[src/rtl/spi_cmd_rx.sv]
// spi_cmd_rx: oversampled SPI-slave word receiver feeding a valid/ready FIFO with threshold interrupt
// Optional build macro SPI_CMD_RX_FRAME_TAG_EN: tags each stored word and adds rd_first (first word after CS falls).
// Ports: clk, rst (sync, active-high); spi_sck/spi_mosi/spi_cs async SPI pins (CS active-low);
// rd_data/rd_valid/rd_ready FIFO read port; int_thresh/int_out level interrupt (0 disables);
// ovf/ovf_clr sticky overflow; level FIFO occupancy.
module spi_cmd_rx #(
  parameter int WORD_W    = 8,
  parameter int DEPTH     = 4,
  parameter int CPHA_MODE = 0
) (
  input  logic                       clk,
  input  logic                       rst,
  input  logic                       spi_sck,
  input  logic                       spi_mosi,
  input  logic                       spi_cs,
  output logic [WORD_W-1:0]          rd_data,
  output logic                       rd_valid,
  input  logic                       rd_ready,
  input  logic [$clog2(DEPTH):0]     int_thresh,
  output logic                       int_out,
  output logic                       ovf,
  input  logic                       ovf_clr,
`ifdef SPI_CMD_RX_FRAME_TAG_EN
  output logic                       rd_first,
`endif
  output logic [$clog2(DEPTH):0]     level
);
  localparam int AW = $clog2(DEPTH);
  localparam int LW = AW + 1;
  localparam int BW = $clog2(WORD_W);
`ifdef SPI_CMD_RX_FRAME_TAG_EN
  localparam int EW = WORD_W + 1;
`else
  localparam int EW = WORD_W;
`endif
  localparam logic [BW-1:0] LAST = BW'(WORD_W - 1);
  typedef enum logic {IDLE, SHIFT} state_t;
  state_t            state_q, state_d;
  logic [2:0]        sck_q, sck_d;
  logic [1:0]        mosi_q, mosi_d, cs_q, cs_d, settle_q, settle_d;
  logic              armed_q, armed_d;
  logic [BW-1:0]     bitcnt_q, bitcnt_d;
  logic [WORD_W-1:0] shift_q, shift_d;
  logic              push_q, push_d;
  logic [EW-1:0]     word_q, word_d;
  logic [EW-1:0]     mem_q [DEPTH];
  logic [EW-1:0]     mem_d [DEPTH];
  logic [LW-1:0]     wr_q, wr_d, rd_q, rd_d, level_q, level_d;
  logic              ovf_q, ovf_d, int_q, int_d;
`ifdef SPI_CMD_RX_FRAME_TAG_EN
  logic              first_q, first_d;
`endif
  logic              samp, full, pop, wr_en;
  // sck_q[2] is the extra stage used only for edge detection
  assign samp = (CPHA_MODE != 0) ? (~sck_q[1] & sck_q[2]) : (sck_q[1] & ~sck_q[2]);
  assign full = (wr_q[AW] != rd_q[AW]) && (wr_q[AW-1:0] == rd_q[AW-1:0]);
  assign rd_valid = level_q != '0;
  assign pop = rd_valid & rd_ready;
  // a full FIFO still accepts a push when a pop frees the head in the same cycle
  assign wr_en = push_q & (~full | pop);
  assign rd_data = mem_q[rd_q[AW-1:0]][WORD_W-1:0];
`ifdef SPI_CMD_RX_FRAME_TAG_EN
  assign rd_first = mem_q[rd_q[AW-1:0]][WORD_W];
`endif
  assign int_out = int_q;
  assign ovf = ovf_q;
  assign level = level_q;
  always_comb begin
    sck_d = {sck_q[1:0], spi_sck};
    mosi_d = {mosi_q[0], spi_mosi};
    cs_d = {cs_q[0], spi_cs};
    settle_d = {settle_q[0], 1'b1};
    // after reset, CS must be seen high through settled synchronisers before a frame starts
    armed_d = armed_q | (settle_q[1] & cs_q[1]);
    state_d = state_q;
    bitcnt_d = bitcnt_q;
    shift_d = shift_q;
    push_d = 1'b0;
    word_d = word_q;
`ifdef SPI_CMD_RX_FRAME_TAG_EN
    first_d = first_q;
`endif
    if (state_q == IDLE) begin
      bitcnt_d = '0;
      shift_d = '0;
`ifdef SPI_CMD_RX_FRAME_TAG_EN
      first_d = 1'b1;
`endif
      state_d = (!cs_q[1] && armed_q) ? SHIFT : IDLE;
    end else if (cs_q[1]) begin
      state_d = IDLE;
      bitcnt_d = '0;
      shift_d = '0;
    end else if (samp) begin
      shift_d = {shift_q[WORD_W-2:0], mosi_q[1]};
      bitcnt_d = (bitcnt_q == LAST) ? '0 : bitcnt_q + 1'b1;
      if (bitcnt_q == LAST) begin
        push_d = 1'b1;
`ifdef SPI_CMD_RX_FRAME_TAG_EN
        word_d = {first_q, shift_d};
        first_d = 1'b0;
`else
        word_d = shift_d;
`endif
      end
    end
    mem_d = mem_q;
    if (wr_en) mem_d[wr_q[AW-1:0]] = word_q;
    wr_d = wr_q + LW'(wr_en);
    rd_d = rd_q + LW'(pop);
    level_d = level_q + LW'(wr_en) - LW'(pop);
    ovf_d = (push_q & full & ~pop) | (ovf_q & ~ovf_clr);
    int_d = (int_thresh != '0) && (level_q >= int_thresh);
  end
  always_ff @(posedge clk) begin
    if (rst) begin
      sck_q <= '0;
      mosi_q <= '0;
      cs_q <= '1;
      settle_q <= '0;
      armed_q <= 1'b0;
      state_q <= IDLE;
      bitcnt_q <= '0;
      shift_q <= '0;
      push_q <= 1'b0;
      word_q <= '0;
      mem_q <= '{default: '0};
      wr_q <= '0;
      rd_q <= '0;
      level_q <= '0;
      ovf_q <= 1'b0;
      int_q <= 1'b0;
`ifdef SPI_CMD_RX_FRAME_TAG_EN
      first_q <= 1'b0;
`endif
    end else begin
      sck_q <= sck_d;
      mosi_q <= mosi_d;
      cs_q <= cs_d;
      settle_q <= settle_d;
      armed_q <= armed_d;
      state_q <= state_d;
      bitcnt_q <= bitcnt_d;
      shift_q <= shift_d;
      push_q <= push_d;
      word_q <= word_d;
      mem_q <= mem_d;
      wr_q <= wr_d;
      rd_q <= rd_d;
      level_q <= level_d;
      ovf_q <= ovf_d;
      int_q <= int_d;
`ifdef SPI_CMD_RX_FRAME_TAG_EN
      first_q <= first_d;
`endif
    end
  end
endmodule
[config.mk]
export PLATFORM = asap7
export DESIGN_NAME = spi_cmd_rx
export DESIGN_NICKNAME = d
export VERILOG_FILES = /design/src/rtl/spi_cmd_rx.sv
export SDC_FILE = /design/constraint.sdc
export NUM_CORES = 1
export LEC_CHECK = 0
export BUFFER_PORTS_ARGS = -buffer_cell BUFx4_ASAP7_75t_R
export CORE_MARGIN = 3
export CORE_UTILIZATION = 65
export CORNER = WC
export DETAILED_ROUTE_END_ITERATION = 8
export HOLD_SLACK_MARGIN = 8.0
export PLACE_DENSITY = 0.86
export SLEW_MARGIN = 20
export SYNTH_ARGS = -nofsm -noshare
export SYNTH_HDL_FRONTEND = slang
export SYNTH_SLANG_ARGS = --single-unit
[constraint.sdc]
# times in ps, capacitances in fF
create_clock -name clk -period 910 [get_ports clk]
set_input_delay 45.5 -clock clk [delete_from_list [all_inputs] [get_ports clk]]
set_output_delay 45.5 -clock clk [all_outputs]
set_load 0.5 [all_outputs]
==> results.yml, run 1 <==
route:
  num_vias: 3362
  first_iter_violations: 103
  m2_length_um: 328
  m3_length_um: 486
  drt_drc_violations_left: 0
  wl_per_cell_um: 2.02
  firstDrtPassIters: 4
  vias_per_cell: 7.31
  routed_wl_um: 928
  wl_m4_um: 84
  antenna_left: 0
worst_setup_path:
  cp_cell_sequence: "XOR2x2 -> NOR3x1 -> OAI21x1 -> AND2x2 -> FAx1 -> XNOR2x2 -> XNOR2x2 -> AND2x2"
  r2r_end: "level[2]"
  slowest_delay_ps: 164
  worstPathMaxFanout: 15
  crit_family: "XOR/XNOR gates"
  crit_cells: 8
  crit_buf_inv: 0
  end_kind: "flip-flop"
  start_kind: "flip-flop"
  crit_required_ps: 989
  regToRegSetupSlack_ps: 317
  critical_path_class: "reg2reg"
  slowest_stage: "DFFHQNx1"
  r2r_cells: 8
  endpoint: "level[2]"
  reg2reg_from: "wr_q[1]"
  critPathArrivalTime_ps: 671
  startpoint: "wr_q[1]"
sta:
  slew-limit-headroom_pct: 26.8
  max_freq_ghz: 1.69
  setup_viol: 0
  worstMarginPinSlew_ps: 234
  fin_skew_ps: 10.4
  post-route-period-util_pct: 65.1
  timing.setup.tns_ps: 0
  rsz0062_at_grt: "no"
  period_needed_ps: 593
  hold_viol: 0
  drv_slew: 0
synth:
  synth_common_cells: "73 x DFFHQNx1, 50 x OA211x2, 49 x INVx1"
  synth_top_area_share_pct: 39.7
  synth-seq-area-share_pct: 39.7
  yosys.area.top_type: "DFFHQNx1"
  yosys-top-cells-area: "DFFHQNx1 40%, OA211x2 11%, BUFx2 5.8%, INVx1 4.0%, AO211x2 3.9%"
  yosysWarnings: 1
  synth_nets: 412
  synth_cell_types: 32
  syn-cell-area_um2: 53.7
  ys_seq_elements: 73
  syn_avg_cell_area_um2: 0.134
  yosysMostFrequentCell: "DFFHQNx1"
  async_flop_share_pct: 0
  synthFlopType: "DFFHQNx1"
  syn_inst: 401
grt:
  grt_pass1_vias: 3102
  track_usage_pct: 5.06
  grt_max_degree: 39
  grt_overflow: 0
  grt_pass1_wl_um: 1520
final_layout:
  instances_no_fill: 460
  final.fill_count: 380
  multi_input_area_um2: 25.5
  seq_area_um2: 21.3
  nets: 402
  num_antenna_cells: 0
  areaGrowthSynthToFinish_pct: 5.27
  drive_gt1_share_pct: 38.6
power:
  pwr_density_cell_nw_per_um2: 3360
  p_leak_uw: 0.762
  peakVddDrop_v: 0.000929
min_path:
  hold_path.class: "in2reg"
placement:
  dp.cells: 432
  port_buffers: 23
  hpwl_um: 674
  place.gp.congestion: 0.563
die:
  std_cell_rows: 32
  ioPinCount: 24
  die_x_um: 15.1
  core_um2: 77.9
  initial_utilization_pct: 68.9
  die_h_um: 15.1
  die_area_um2: 228
cts:
  tritoncts: "done"
  root_buffer: "BUFx2"
  cts.clk_slew.worst_paths_ps: 59
  clock-sinks: 73
  cts_resized: 0
  ctsHoldBuffers: 11
  clockBufferDepth: 2
  htree_levels: 3
  insertion_delay_ps: 101
  cts_setup_buffers: 0
  numCtsBuffers: 9
run_status:
  status: "finished clean"
flow_run:
  drv_cap: 0
==> kinds of logic after synthesis <==
logic type      count (synthesis)  share of synthesized area, %
xor+xnor                        9                          2.69
compound gates                109                          26.8
buf+inv                       108                          12.8
simple gates                  100                          17.4
flops                          73                          39.7
fa+ha+maj                       2                         0.625
==> how the worst min path moves through the flow <==
stage	startpoint	end	slack (ps)	cells past startpoint
floorplan	spi_mosi	mosi_q[0]	55	1
global placement	cs_q[0]	cs_q[1]	69	1
detailed placement	cs_q[0]	cs_q[1]	69	1
CTS	int_thresh[1]	int_out	11	4
global route	int_thresh[0]	int_out	11	3
finish	int_thresh[0]	int_out	19	3
==> routing by layer <==
layer	track usage (%)	share of wire, %
M2	10.5	35
M3	10.3	52
M4	1.72	9.1
M5	1.93	3.1
M6	0	0
M7	0	0
==> report_power, final <==
group	internal (uW)	total (uW)	switching [uW]
registers	78.6	82.7	3.94
logic	24.3	46.0	21.2
clock network	33.7	61.3	27.6
total	137	190	52.7
==> worst register-to-register path, delay by kind of cell, from the launching register on <==
kind,cells,stage delay [ps]
compound gates,1,36
xor+xnor,3,177
fa+ha+maj,1,34
flops,1,164
simple gates,3,162
==> stage by stage <==
stage,hold slack [ps],power [uW],area [um^2],util [%],setup WS [ps]
2_1_floorplan,55.1,122,53.7,-,429
3_3_place_gp,68.5,130,53.4,68.5,344
3_5_place_dp,69.0,131,53.4,68.5,333
4_1_cts,11.1,190,56.4,72.4,322
5_1_grt,11.3,195,56.5,72.5,303
6_report,18.6,190,56.5,72.5,317
==> sequential cells by signal, summed over array words and instances, names as in the netlist, 3 cells and up <==
name,flops
sck_q,3
rd_q,3
wr_q,3
level,3
shift_q,7
word_q,8
bitcnt_q,3
mem_q,32
==> cells in the final DEF, fill, tap and decap left out, drive strengths merged, types with 2 or more instances in the layout <==
| cell | Yosys | final |
|---|---|---|
| DFFHQN | 73 | 73 |
| INV | 50 | 53 |
| OA211 | 50 | 50 |
| BUF | 58 | 50 |
| OR3 | 22 | 22 |
| NAND2 | 22 | 22 |
| AO21 | 16 | 16 |
| AND2 | 14 | 14 |
| NOR2 | 13 | 13 |
| AND3 | 13 | 13 |
| OA21 | 11 | 11 |
| OR4 | 10 | 10 |
| AOI211 | 9 | 9 |
| AO211 | 9 | 9 |
| AOI221 | 8 | 8 |
| XNOR2 | 6 | 6 |
| XOR2 | 3 | 3 |
| OAI21 | 3 | 3 |
| AND4 | 3 | 3 |
| NOR3 | 2 | 2 |
| AOI21 | 2 | 2 |
==> layout make-up <==
type / instances / area share, %
clock buffers: 13 / 3.43
clock inverters: 3 / 0.465
inverters: 50 / 3.98
multi-input cells: 220 / 45.1
flip-flops and latches: 73 / 37.7
well taps: 64 / 3.30
repair buffers: 37 / 5.96
(Power assumes the default switching activity.)
==> run 2: changes to the inputs <==
--- a/config.mk
+++ b/config.mk
@@ -7,11 +7,11 @@
 export LEC_CHECK = 0
 export BUFFER_PORTS_ARGS = -buffer_cell BUFx4_ASAP7_75t_R
 export CORE_MARGIN = 3
-export CORE_UTILIZATION = 65
+export CORE_UTILIZATION = 55
 export CORNER = WC
 export DETAILED_ROUTE_END_ITERATION = 8
 export HOLD_SLACK_MARGIN = 8.0
-export PLACE_DENSITY = 0.86
+export PLACE_DENSITY = 0.78
 export SLEW_MARGIN = 20
 export SYNTH_ARGS = -nofsm -noshare
 export SYNTH_HDL_FRONTEND = slang
==> constraint.sdc (replaced) <==
# times in ps, capacitances in fF
create_clock -name clk -period 540 [get_ports clk]
set_input_delay 27 -clock clk [delete_from_list [all_inputs] [get_ports clk]]
set_output_delay 27 -clock clk [all_outputs]
set_load 0.5 [all_outputs]
==> run 2 against run 1 <==
Utilization shrank 11 points. Sequential power is 64% higher. Sequential share of layout area shrank 0.68 points. Critical path type is now reg2out. Critical endpoint is now rd_data[5]. Largest cell class unchanged.
==> results.yml, run 2 (synthesis gave the netlist of run 1 again) <==
final_layout:
  largest_register_ffs: 32
  areaGrowthSynthToFinish_pct: 7.20
  top_register: "mem_q"
  instances_no_fill: 482
  fin_area_um2: 57.5
  num_antenna_cells: 0
  most-common-layout-cells: "72 x DFFHQNx1, 50 x OA211x2, 49 x INVx1, 37 x BUFx2, 23 x BUFx4"
  drive_gt1_share_pct: 41.0
  nets: 418
  layout.cells.most_common: "DFFHQNx1"
  largestRegisters: "mem_q: 32 flops, word_q: 8 flops, shift_q: 7 flops"
die:
  initial_utilization_pct: 57.8
  die_h_um: 15.9
  die_x_um: 15.9
  core_um2: 92.9
  std_cell_rows: 35
  die_area_um2: 252
  ioPinCount: 24
worst_setup_path:
  critPathArrivalTime_ps: 464
  slowest_stage: "DFFHQNx2"
  cp_cell_sequence: "BUFx3 -> NAND2x1 -> OA211x2 -> AO21x1 -> BUFx4"
  start_kind: "flip-flop"
  crit_required_ps: 513
  worstPathMaxFanout: 36
  crit_family: "buffers and inverters"
  crit_buf_inv: 2
  end_kind: "output pin"
  critical_path_class: "reg2out"
  slowest_delay_ps: 98
min_path:
  hold_path.class: "in2reg"
route:
  m2_length_um: 354
  vias_per_cell: 7.03
  firstDrtPassIters: 4
  num_vias: 3389
  drt_drc_violations_left: 0
  first_iter_violations: 117
  antenna_left: 0
  routed_wl_um: 935
  wl_per_cell_um: 1.94
  wl_m4_um: 73
  m3_length_um: 472
cts:
  tritoncts: "done"
  clockBufferDepth: 2
  root_buffer: "BUFx2"
  cts.clk_slew.worst_paths_ps: 65
  htree_levels: 3
  cts_setup_buffers: 0
  insertion_delay_ps: 102
  clock-sinks: 73
  numCtsBuffers: 9
grt:
  track_usage_pct: 4.57
  grt_pass1_vias: 3191
  grt_overflow: 0
  top_usage_layer: "M3"
  grt_pass1_wl_um: 1510
  grt_max_degree: 39
  grt_use_m3_pct: 9.40
  use_m4_pct: 1.87
  grt_use_m2_pct: 9.37
sta:
  hold_viol: 0
  max_freq_ghz: 2.04
  setup_viol: 0
  slew-limit-headroom_pct: 48.7
  period_needed_ps: 491
  rsz0062_at_grt: "no"
  whs_ps: 23.5
  timing.setup.tns_ps: 0
  worstMarginPinSlew_ps: 164
  post-route-period-util_pct: 90.8
  fin_skew_ps: 11.0
  drv_slew: 0
flow_run:
  drv_cap: 0
placement:
  port_buffers: 23
  dpl_cell_area_um2: 54.1
  place.gp.congestion: 0.541
  hpwl_um: 664
  dp.cells: 445
power:
  internal_power_uw: 210
  p_switching_uw: 91.6
  p_leak_uw: 0.771
  p_sw_share_pct: 30.3
  sequentialPowerShare_pct: 44.9
  clkPwrFrac_pct: 27.3
  peakVddDrop_v: 0.00224
  p_comb_share_pct: 27.7
  pwr_density_cell_nw_per_um2: 5250
  design_power_total_uw: 302
run_status:
  status: "finished clean"
-- run 2: changes by cell type in the layout (fill, tap and decap cells not counted), sizes merged --
cell,before,now
BUF,50,63
INV,53,55
CKINVDC,0,1
-- run 2: worst min-delay path: cells and delay by family --
kind | cells | cell delay (ps)
buf+inv | 2 | 69
compound gates | 1 | 35
simple gates | 1 | 25
-- run 2: final timing paths --
kind	slack (ps)	endpoint	depth (start not counted)	start
worst max-delay path	49	rd_data[5]	5	rd_q[1]
worst min-delay path	24	rd_q[0]	4	rd_ready
worst max register to register	56	level[2]	9	level[0]
worst min register to register	66	cs_q[1]	1	cs_q[0]
-- run 2: per-stage QoR --
| step | util, % | worst slack [ps] |
|---|---|---|
| 2_1_floorplan | - | 59.1 |
| 3_3_place_gp | 58.3 | 70.9 |
| 3_5_place_dp | 58.3 | 62.9 |
| 4_1_cts | 61.8 | 12.9 |
| 5_1_grt | 61.9 | 28.0 |
| 6_report | 61.9 | 49.4 |
-- run 2: final cells by class --
cell class / count / area, um^2
Multi-Input combinational cell: 220 / 25.5
Fill cell: 448 / 35.4
Tap cell: 70 / 2.04
Inverter: 50 / 2.25
Clock inverter: 6 / 0.773
Clock buffer: 10 / 1.09
Timing Repair Buffer: 53 / 4.56
Sequential cell: 73 / 21.3
-- run 2: per-layer routing --
layer	vias to the layer above	part of all wire, %
M1	1366	-
M2	1841	38
M3	150	50
M4	32	7.8
M5	0	3.6
M6	0	0
M7	-	0
-- run 2: timing repair --
| action | 4_1_cts | 5_1_grt |
|---|---|---|
| hold buffers | 20 | 1 |
| hold endpoints to repair | 29 | 1 |
| setup endpoints to repair | 0 | 8 |
| resized for setup | 0 | 1 |
-- run 2: power by group through the flow --
stage | combinational, uW | sequential, uW | clock, uW
floorplan | 62.4 | 142 | 0
global placement | 81.2 | 141 | 0
detailed placement | 81.5 | 141 | 0
CTS | 84.6 | 136 | 82.8
global route | 88.6 | 136 | 86.7
finish | 83.7 | 136 | 82.5
